`config.mk`:
```
export PLATFORM = ihp-sg13g2
export DESIGN_NAME = dsp_mac_seq_flat
export DESIGN_NICKNAME = d
export VERILOG_FILES = /design/src/rtl/dsp_seq_pkg.sv /design/src/rtl/dsp_mac_seq_if.sv /design/src/rtl/dsp_seq_delay.sv /design/src/rtl/dsp_mac_seq.sv /design/src/flat_wrapper.sv
export SDC_FILE = /design/constraint.sdc
export NUM_CORES = 1
export LEC_CHECK = 0
export ABC_CLOCK_PERIOD_IN_PS = 2250
export BUFFER_PORTS_ARGS = -buffer_cell sg13g2_buf_2
export CAP_MARGIN = 10
export CORE_MARGIN = 24
export CORE_UTILIZATION = 48
export CTS_CLUSTER_DIAMETER = 60
export DETAILED_ROUTE_END_ITERATION = 16
export PLACE_DENSITY = 0.8
export SKIP_CTS_REPAIR_TIMING = 1
export SLEW_MARGIN = 20
export SYNTH_ARGS = -nofsm -noshare
export SYNTH_HDL_FRONTEND = slang
export SYNTH_SLANG_ARGS = --single-unit
```
`constraint.sdc`:
```
create_clock -name clock_i -period 2.25 [get_ports clock_i]
set_clock_uncertainty 0.2 [all_clocks]
set_input_delay 0.1125 -clock clock_i [delete_from_list [all_inputs] [get_ports clock_i]]
set_output_delay 0.1125 -clock clock_i [all_outputs]
set_load 0.01 [all_outputs]
```
`src/rtl/dsp_seq_pkg.sv`:
```
// Shared constants and FSM state type for the DSP-slice MAC sequencer.
package dsp_seq_pkg;

    localparam int WORD_W = 17;

    // OPMODE encodings: P = M + C for a live word, P = 0 for a bubble
    localparam logic [6:0] OPMODE_MC   = 7'b0110101;
    localparam logic [6:0] OPMODE_ZERO = 7'b0000000;

    typedef enum logic [1:0] {
        IDLE,
        RUN,
        DRAIN,
        FLUSH
    } seq_state_t;

endpackage

```
`src/rtl/dsp_mac_seq_if.sv`:
```
// Word stream interface of the MAC sequencer: operand input handshake and result output strobe.
interface dsp_mac_seq_if;
    import dsp_seq_pkg::*;

    logic              in_valid_i;
    logic              in_ready_o;
    logic [WORD_W-1:0] a_i;
    logic [WORD_W-1:0] t_i;
    logic              out_valid_o;
    logic [WORD_W-1:0] out_word_o;
    logic              out_last_o;

    modport master (
        output in_valid_i, a_i, t_i,
        input  in_ready_o, out_valid_o, out_word_o, out_last_o
    );

    modport slave (
        input  in_valid_i, a_i, t_i,
        output in_ready_o, out_valid_o, out_word_o, out_last_o
    );

endinterface

```
`src/rtl/dsp_seq_delay.sv`:
```
// Parameterised shift register used to align control with the DSP slice pipeline; depth 0 is a wire.
module dsp_seq_delay #(
    parameter int DEPTH = 1,
    parameter int WIDTH = 1
) (
    input  logic             clk,
    input  logic             rst_n,
    input  logic [WIDTH-1:0] din,
    output logic [WIDTH-1:0] dout
);

    generate
        if (DEPTH == 0) begin : g_wire
            assign dout = din;
        end else begin : g_shift
            logic [WIDTH-1:0] stage [DEPTH];

            // Clearing on reset drops any in-flight tokens so nothing stale reaches the output
            always_ff @(posedge clk or negedge rst_n) begin
                if (!rst_n) begin
                    for (int i = 0; i < DEPTH; i++) begin
                        stage[i] <= '0;
                    end
                end else begin
                    stage[0] <= din;
                    for (int i = 1; i < DEPTH; i++) begin
                        stage[i] <= stage[i-1];
                    end
                end
            end

            assign dout = stage[DEPTH-1];
        end
    endgenerate

endmodule

```
`src/rtl/dsp_mac_seq.sv`:
```
// Word-serial R = A*b + T sequencer that drives an external DSP slice and propagates the carry between words.
module dsp_mac_seq
    import dsp_seq_pkg::*;
#(
    parameter int ABREG = 1,
    parameter int MREG  = 1,
    parameter int CREG  = 1,
    parameter int S     = 4
) (
    input  logic                clock_i,
    input  logic                reset_n_i,
    input  logic                start_i,
    input  logic [WORD_W-1:0]   b_i,
    dsp_mac_seq_if.slave        io,
    output logic                busy_o,
    output logic [6:0]          dsp_OPMODE_o,
    output logic [WORD_W-1:0]   dsp_A_o,
    output logic [WORD_W-1:0]   dsp_B_o,
    output logic [2*WORD_W-1:0] dsp_C_o,
    output logic                dsp_CREG_en_o,
    input  logic [2*WORD_W-1:0] dsp_P_i
);

    localparam int DSP_REG_LEVEL = 1 + ABREG + MREG;
    localparam int C_DLY         = ABREG + MREG - CREG;
    localparam int OP_DLY        = ABREG + MREG - 1;
    localparam int CNT_W         = $clog2(S + 1);

    seq_state_t          state;
    logic [WORD_W-1:0]   b_q;
    logic [CNT_W-1:0]    in_cnt;
    logic [CNT_W-1:0]    out_cnt;
    logic [WORD_W-1:0]   carry;
    logic                out_valid_q;
    logic [WORD_W-1:0]   out_word_q;
    logic                out_last_q;
    logic                busy_q;

    logic                accept;
    logic                c_vld;
    logic [WORD_W-1:0]   c_t;
    logic                op_vld;
    logic                tok;
    logic [2*WORD_W-1:0] sum;

    assign accept = io.in_valid_i && (state == RUN);

    dsp_seq_delay #(.DEPTH(C_DLY), .WIDTH(WORD_W + 1)) u_c_dly (
        .clk  (clock_i),
        .rst_n(reset_n_i),
        .din  ({accept, io.t_i}),
        .dout ({c_vld, c_t})
    );

    dsp_seq_delay #(.DEPTH(OP_DLY), .WIDTH(1)) u_op_dly (
        .clk  (clock_i),
        .rst_n(reset_n_i),
        .din  (accept),
        .dout (op_vld)
    );

    // Token emerges exactly when dsp_P_i holds a_j*b + t_j for the matching word
    dsp_seq_delay #(.DEPTH(DSP_REG_LEVEL), .WIDTH(1)) u_tok_dly (
        .clk  (clock_i),
        .rst_n(reset_n_i),
        .din  (accept),
        .dout (tok)
    );

    assign dsp_A_o       = accept ? io.a_i : '0;
    assign dsp_B_o       = accept ? b_q : '0;
    assign dsp_CREG_en_o = c_vld;
    assign dsp_C_o       = c_vld ? {{WORD_W{1'b0}}, c_t} : '0;
    assign dsp_OPMODE_o  = op_vld ? OPMODE_MC : OPMODE_ZERO;

    assign sum = dsp_P_i + {{WORD_W{1'b0}}, carry};

    // Sequencer FSM with the carry chain and registered result stream
    always_ff @(posedge clock_i or negedge reset_n_i) begin
        if (!reset_n_i) begin
            state       <= IDLE;
            b_q         <= '0;
            in_cnt      <= '0;
            out_cnt     <= '0;
            carry       <= '0;
            out_valid_q <= 1'b0;
            out_word_q  <= '0;
            out_last_q  <= 1'b0;
            busy_q      <= 1'b0;
        end else begin
            out_valid_q <= 1'b0;
            out_last_q  <= 1'b0;
            if (tok) begin
                out_valid_q <= 1'b1;
                out_word_q  <= sum[WORD_W-1:0];
                carry       <= sum[2*WORD_W-1:WORD_W];
                out_cnt     <= out_cnt + CNT_W'(1);
            end
            case (state)
                IDLE: begin
                    busy_q <= 1'b0;
                    if (start_i) begin
                        b_q     <= b_i;
                        carry   <= '0;
                        in_cnt  <= '0;
                        out_cnt <= '0;
                        busy_q  <= 1'b1;
                        state   <= RUN;
                    end
                end
                RUN: begin
                    if (accept) begin
                        in_cnt <= in_cnt + CNT_W'(1);
                        if (in_cnt == CNT_W'(S - 1)) begin
                            state <= DRAIN;
                        end
                    end
                end
                DRAIN: begin
                    if (tok && (out_cnt == CNT_W'(S - 1))) begin
                        state <= FLUSH;
                    end
                end
                FLUSH: begin
                    // The top word is whatever carry remains after the last product word
                    out_valid_q <= 1'b1;
                    out_word_q  <= carry;
                    out_last_q  <= 1'b1;
                    state       <= IDLE;
                end
                default: state <= IDLE;
            endcase
        end
    end

    assign io.in_ready_o  = (state == RUN);
    assign io.out_valid_o = out_valid_q;
    assign io.out_word_o  = out_word_q;
    assign io.out_last_o  = out_last_q;
    assign busy_o         = busy_q;

endmodule

```
`src/flat_wrapper.sv`:
```
// flat-port wrapper written by rule: the top's interface ports become plain ports
module dsp_mac_seq_flat import dsp_seq_pkg::*;
#(
    parameter int ABREG = 1,
    parameter int MREG  = 1,
    parameter int CREG  = 1,
    parameter int S     = 4
)
  (clock_i, reset_n_i, start_i, b_i, busy_o, dsp_OPMODE_o, dsp_A_o, dsp_B_o, dsp_C_o, dsp_CREG_en_o, dsp_P_i, io_in_valid_i, io_a_i, io_t_i, io_in_ready_o, io_out_valid_o, io_out_word_o, io_out_last_o);
  dsp_mac_seq_if io_i ();
  input  logic clock_i;
  input  logic reset_n_i;
  input  logic start_i;
  input  logic [WORD_W-1:0] b_i;
  output logic busy_o;
  output logic [6:0] dsp_OPMODE_o;
  output logic [WORD_W-1:0] dsp_A_o;
  output logic [WORD_W-1:0] dsp_B_o;
  output logic [2*WORD_W-1:0] dsp_C_o;
  output logic dsp_CREG_en_o;
  input  logic [2*WORD_W-1:0] dsp_P_i;
  input wire logic [$bits(io_i.in_valid_i)-1:0] io_in_valid_i;
  input wire logic [$bits(io_i.a_i)-1:0] io_a_i;
  input wire logic [$bits(io_i.t_i)-1:0] io_t_i;
  output wire logic [$bits(io_i.in_ready_o)-1:0] io_in_ready_o;
  output wire logic [$bits(io_i.out_valid_o)-1:0] io_out_valid_o;
  output wire logic [$bits(io_i.out_word_o)-1:0] io_out_word_o;
  output wire logic [$bits(io_i.out_last_o)-1:0] io_out_last_o;
  assign io_i.in_valid_i = io_in_valid_i;
  assign io_i.a_i = io_a_i;
  assign io_i.t_i = io_t_i;
  assign io_in_ready_o = io_i.in_ready_o;
  assign io_out_valid_o = io_i.out_valid_o;
  assign io_out_word_o = io_i.out_word_o;
  assign io_out_last_o = io_i.out_last_o;
  dsp_mac_seq #(.ABREG(ABREG), .MREG(MREG), .CREG(CREG), .S(S)) u_core (.clock_i(clock_i), .reset_n_i(reset_n_i), .start_i(start_i), .b_i(b_i), .io(io_i), .busy_o(busy_o), .dsp_OPMODE_o(dsp_OPMODE_o), .dsp_A_o(dsp_A_o), .dsp_B_o(dsp_B_o), .dsp_C_o(dsp_C_o), .dsp_CREG_en_o(dsp_CREG_en_o), .dsp_P_i(dsp_P_i));
endmodule
```
==> results of run 1 <==
-- final cells by class --
| cell class | count | area share (%) |
|---|---|---|
| timing repair buffer | 288 | 24.8 |
| inverter | 35 | 1.55 |
| multi-input combinational | 424 | 35.9 |
| clock inverter | 14 | 0.622 |
| tie | 20 | 1.18 |
| clock buffer | 17 | 3.20 |
| sequential | 82 | 32.8 |
-- cells in the mapped netlist (all sizes together) --
cell,number
or4,2
xnor2,29
and3,6
xor2,8
a21oi,43
or3,1
nor3,24
and4,2
nor2b,2
a221oi,6
a21o,9
nand2,40
a22oi,11
nor2,36
nand3,22
nor4,7
o21ai,69
mux2,23
dfrbpq,82
buf,66
nand3b,3
nand2b,1
tielo,1
and2,56
inv,35
nand4,13
or2,11
-- metrics by stage --
step                      utilization, %  hold slack (ps)  setup slack, ps
after global placement              56.5            -5.09              337
after CTS                           59.0             -353              227
after global routing                65.1             7.84             23.5
after floorplan                        -            -55.3              590
final                               65.1            -3.87              243
after detailed placement            56.5            -11.9              261
-- cells by family (layout without fill, tap and decap cells) --
kind of cell,count (synthesis),after routing,share of synthesized area (%)
xor+xnor,37,37,5.82
compound gates,138,138,14.7
mux,23,23,4.54
flops,82,82,43.6
simple gates,226,226,22.6
other cells,1,20,0.0787
buf+inv,101,354,8.71
-- flip-flops by register name, indices dropped and copies added (netlist names) --
signal,flops
u_core.io.out_last_o,1
u_core.out_cnt,3
u_core.io.out_word_o,17
u_core.b_q,17
u_core.in_cnt,3
u_core.io.out_valid_o,1
u_core.busy_o,1
u_core.u_c_dly.dout,18
u_core.u_tok_dly.g_shift.stage,1
u_core.u_tok_dly.dout,1
u_core.state,2
u_core.carry,17
-- worst register-to-register path: cells and delay by family (launching register included) --
| family | cells | stage delay, ps |
|---|---|---|
| XOR/XNOR | 2 | 270 |
| buffers and inverters | 1 | 250 |
| AO/OA/AOI/OAI | 3 | 370 |
| AND/OR/NAND/NOR | 3 | 520 |
| flip-flops | 1 | 280 |
-- power breakdown --
part / internal, W / switching [W]
sequential: 0.00192 / 0.00000230
clock: 0.000555 / 0.000389
combinational: 0.000127 / 0.000104
-- layer usage --
layer	up-vias	share of wire, %	track usage (%)
Metal1	2633	-	-
Metal2	2421	57	22.2
Metal3	195	38	12.1
Metal4	2	4.5	0
Metal5	-	0.017	0
-- worst max path at each step --
stage / endpoint / from / slack, ps / cells after the start
after floorplan: u_core.carry[0] / u_core.carry[13] / 590 / 10
after global placement: u_core.carry[11] / u_core.carry[13] / 340 / 9
after detailed placement: u_core.carry[13] / u_core.carry[13] / 260 / 9
after CTS: u_core.carry[13] / u_core.carry[13] / 230 / 9
after global routing: u_core.carry[11] / u_core.carry[13] / 20 / 9
final: u_core.carry[13] / u_core.carry[13] / 240 / 9
==> results.md, run 1 <==
* Initial drt markers at 342
* Number of buffers and inverters on the critical path at 1
* Crit path DAT at 2020 ps
* Dpl hpwl at approximately 18000 microns
* Average cell area after synthesis at 15.2 sq um
* Slew of the pin with the lowest slew margin at 388 ps
* Share of layout cells above drive strength 1 at 22.7%
* Max-fanout violation count at 1
* Leak pwr at 503 nW
* Synthesized flop and latch total at 82
* Total Power at 0.00310 W
* Top cells by area, synth: dfrbpq_1 (44%), o21ai_1 (6.8%), and2_1 (5.5%)
* CTS root buf: buf_4
* Tcrit/Tclk final at between 80% and 90%
* Grt ovf at 0
* Post-Synthesis Cells at between 600 and 700
* Final setup vio count at 0
* Taps Inserted at 0
* Worst skew pair latency at 340 ps
* # port buffers at approximately 170
* Worst setup EP type: register
* Synth warn at 1
* Vias in the first global route at about 4800
* Violated checks: negative hold slack, max-fanout violations
* CTS tree: done
* Post-synthesis sequential area ratio at between 40% and 50%
* Register Area at around 0.0040 sq mm
* Critical path class: register to register
* Metal4 wire length at about 1100 microns
* Critical Path Fanout Max at 8
* Setup_tns at 0 ps
* Cell variety after synth at 36
* Crit path launch type: register
* Top Family by Delay on Critical Path: simple AND/OR/NAND/NOR gates
* # DRC at 0
* Pin count of the biggest net entering global routing at 17
* Drt via density at 5.97
* WHS Path Cells at 5
* HP Start: dsp_P_i[14]
* First-pass GRT wire length at 32700 microns
* Die Area at 0.0348 sq mm
* Multi-input logic area at between 0.004 and 0.005 sq mm
* Core ar. at 0.0188 sq mm
* Max clock buf depth at 2
* FILL cells at 916
* Fin. max-slew vios at 0
* Post-Place Cell Area at 0.0106 sq mm
* RR Startpoint: u_core.carry[13]
* Min Tclk post-route at ~2000 ps
* Vias at 5251
* Post-synth top area cell: dfrbpq_1
* Top Ports at about 190
* Total of max-cap violations at 0
* Final Wtd Congestion at 0.546
* Die width at 187 microns
* Placed Cells at 778
* Detailed Route WL at 24100 microns
* Min-delay worst type: input port to register
* Hold Crit Endpoint: u_core.io.out_word_o[14]
* Post-route ant nets at 0
* Metal3 wire len at 9250 microns
* Diode count at 0
* Total CTS buffers at 17
* Clk sinks at 82
* # nets final at 957
* GR Util All Layers at under 10%
* Worst path required time at 2260 ps
* Initial antenna violation count at 0
* R2R Setup Slk at 240 ps
* P&R area growth vs syn at 32.8%
* Clock-pin slew on the worst setup and hold paths at 30 ps
* Endpoints failing hold at 1
* Post-route design area at 0.0123 sq mm
* Relative slew slack at 84.5%
* Clock H-tree levels at 4
* Most frequent cells in the layout: buf_2 (166), dfrbpq_1 (82), dlygate4sd3_1 (71), o21ai_1 (69), and2_1 (56)
* Row Count at 36
* Initial Util at between 40% and 50%
* Most common cell after layout, fill and taps aside: buf_2
* Endpoint of the worst register-to-register path: u_core.carry[13]
* Netlist Area Pre-Place at slightly above 0.009 sq mm
* Wire per inst at 27.4 microns
* Achievable frequency at 498 MHz
* Status: complete, but fails checks
* Slowest stage cell on the critical path: nor4_2
* Wire length on Metal2 at between 10000 and 15000 microns
* Power Dens Cells at 253 mW/mm^2
* Share of the synthesized area in the top cell type at 43.6%
* RSZ-0062 raised after global routing: false
* Hold Slack at -3.87 ps
* Peak VDD IR at 2.71 mV
* Worst reg2reg path depth at 9
* DRT Pass-1 Iters at 5
* Fin cells at between 800 and 900
* Slowest cell delay on critical path at 350 ps
* Die Span Y at 187 microns
* Crit-path cells: xnor2_1 -> nor3_1 -> a221oi_1 -> a21oi_1 -> nor4_2 -> buf_1 -> nor4_1 -> xnor2_1 -> a21oi_1
Note: power is estimated with default switching activity, not from simulation.
==> run 2, diff against run 1 <==
--- a/config.mk
+++ b/config.mk
@@ -13,6 +13,7 @@
 export CTS_CLUSTER_DIAMETER = 60
 export DETAILED_ROUTE_END_ITERATION = 16
 export PLACE_DENSITY = 0.8
+export RECOVER_POWER = 50
 export SKIP_CTS_REPAIR_TIMING = 1
 export SLEW_MARGIN = 20
 export SYNTH_ARGS = -nofsm -noshare
==> results.md, run 2 (same netlist as run 1, synthesis figures left out) <==
* Status: complete, but fails checks
* Violated checks: negative hold slack, max-fanout violations
* Crit path DAT at 2010 ps
* Relative slew slack at 84.6%
* Leak pwr at 504 nW
* Post-route ant nets at 0
* CTS tree: done
* # port buffers at between 150 and 200
* Fin. max-slew vios at 0
* Wire per inst at 27.4 microns
* DRT Pass-1 Iters at 4
* Final Wtd Congestion at 0.546
* Max-fanout violation count at 1
* P&R area growth vs syn at 32.4%
* Slowest stage cell on the critical path: nor4_2
* Drt via density at 5.95
* # DRC at 0
* Min Tclk post-route at 2000 ps
* Critical path class: register to register
* # nets final at between 900 and 1000
* RSZ-0062 raised after global routing: false
* First-pass GRT wire length at approximately 33000 microns
* HP Start: dsp_P_i[14]
* Largest register FFs at 18
* Die Area at 0.0348 sq mm
* Total CTS buffers at 17
* Share of layout cells above drive strength 1 at 20.1%
* Setup_tns at 0 ps
* Top Family by Delay on Critical Path: simple AND/OR/NAND/NOR gates
* Detailed Route WL at 24100 microns
* Top Ports at between 150 and 200
* Most common cell after layout, fill and taps aside: buf_2
* Min-delay worst type: input port to register
* CTS root buf: buf_4
* Vias in the first global route at 4765
* Hold Slack at -7.86 ps
* Max clock buf depth at 2
* Crit-path cells: buf_1 -> nor2_1 -> nor3_1 -> a221oi_1 -> a21oi_1 -> nor4_2 -> buf_1 -> nor4_1 -> xnor2_1 -> a21oi_1
* Worst path required time at 2260 ps
* Critical Path Fanout Max at 7
* Row Count at 36
* Final setup vio count at 0
* Total of max-cap violations at 0
* Diode count at 0
* Vias at 5235
* Dpl hpwl at 18400 microns
* Worst skew pair latency at about 340 ps
* Endpoints failing hold at 1
* Taps Inserted at 0
* Clk sinks at between 80 and 90
* Slowest cell delay on critical path at about 350 ps
* Core ar. at 0.0188 sq mm
* Tcrit/Tclk final at 89.1%
* Power Dens Cells at 254 mW/mm^2
* Worst setup EP type: register
* Initial Util at 49.0%
* Crit path launch type: register
* Initial drt markers at about 380
* Clock H-tree levels at 4
* Achievable frequency at 499 MHz
* Worst setup startpoint: u_core.carry[15]
* Fin cells at between 800 and 900
* Clock-pin slew on the worst setup and hold paths at 40 ps
* Grt ovf at 0
* Peak VDD IR at 4.83 mV
* Most frequent cells in the layout: buf_2 (143), dfrbpq_1 (82), buf_1 (74), dlygate4sd3_1 (71), o21ai_1 (69)
* Placed Cells at 778
* RR Startpoint: u_core.carry[15]
* Slew of the pin with the lowest slew margin at 386 ps
* Die width at ~190 microns
* Pin count of the biggest net entering global routing at 17
* Die Span Y at roughly 190 microns
* Initial antenna violation count at 0
* GR Util All Layers at 8.26%
* Number of buffers and inverters on the critical path at 2
## run 2: worst reg2reg max path, stage delays in order, from the launching register on
cell	delay (ps)
dfrbpq_1	230
buf_1	130
nor2_1	100
nor3_1	70
a221oi_1	130
a21oi_1	120
nor4_2	350
buf_1	250
nor4_1	100
xnor2_1	120
a21oi_1	80
## run 2: path summary, 6_finish.rpt
path	end	slack (ps)	cells past startpoint
worst max-delay path	u_core.carry[13]	250	10
worst min-delay path	u_core.io.out_word_o[14]	-8	5
worst max register to register	u_core.carry[13]	250	10
worst min register to register	u_core.u_tok_dly.dout	0	0
max in group asynchronous	u_core.io.out_word_o[10]	960	5
min in group asynchronous	u_core.b_q[1]	200	2
## run 2: through the flow
stage | util, % | area [sq um] | total power [W] | setup slack, ps | hold slack, ps
after floorplan | - | 9360 | 0.00201 | 590 | -55.3
after global placement | 56.5 | 10600 | 0.00209 | 337 | -5.09
after detailed placement | 56.5 | 10600 | 0.00209 | 261 | -11.9
after CTS | 59.0 | 11100 | 0.00303 | 227 | -353
after global routing | 64.9 | 12200 | 0.00319 | 23.5 | 7.84
final | 64.9 | 12200 | 0.00310 | 246 | -7.86
## run 2: metal layers
layer	up-vias	GRT usage [%]	wire length, microns
Metal1	2630	-	-
Metal2	2414	22.2	13800
Metal3	188	12.1	9200
Metal4	3	0	1100
Metal5	-	0	23
## run 2: power by group
| group | total [W] | internal [W] | switching, W |
|---|---|---|---|
| Combinational | 0.000231 | 0.000127 | 0.000103 |
| Sequential | 0.00192 | 0.00192 | 0.00000229 |
| Clock | 0.000944 | 0.000555 | 0.000389 |
| Total | 0.00310 | 0.00260 | 0.000495 |
## run 2: layout make-up
cell class                 count  area, sq um
clock buffer                  17          392
clock inverter                14         76.2
fill                         920         6600
inverter                      35          191
multi-input combinational    424         4400
sequential                    82         4020
tie                           20          145
timing repair buffer         288         2990
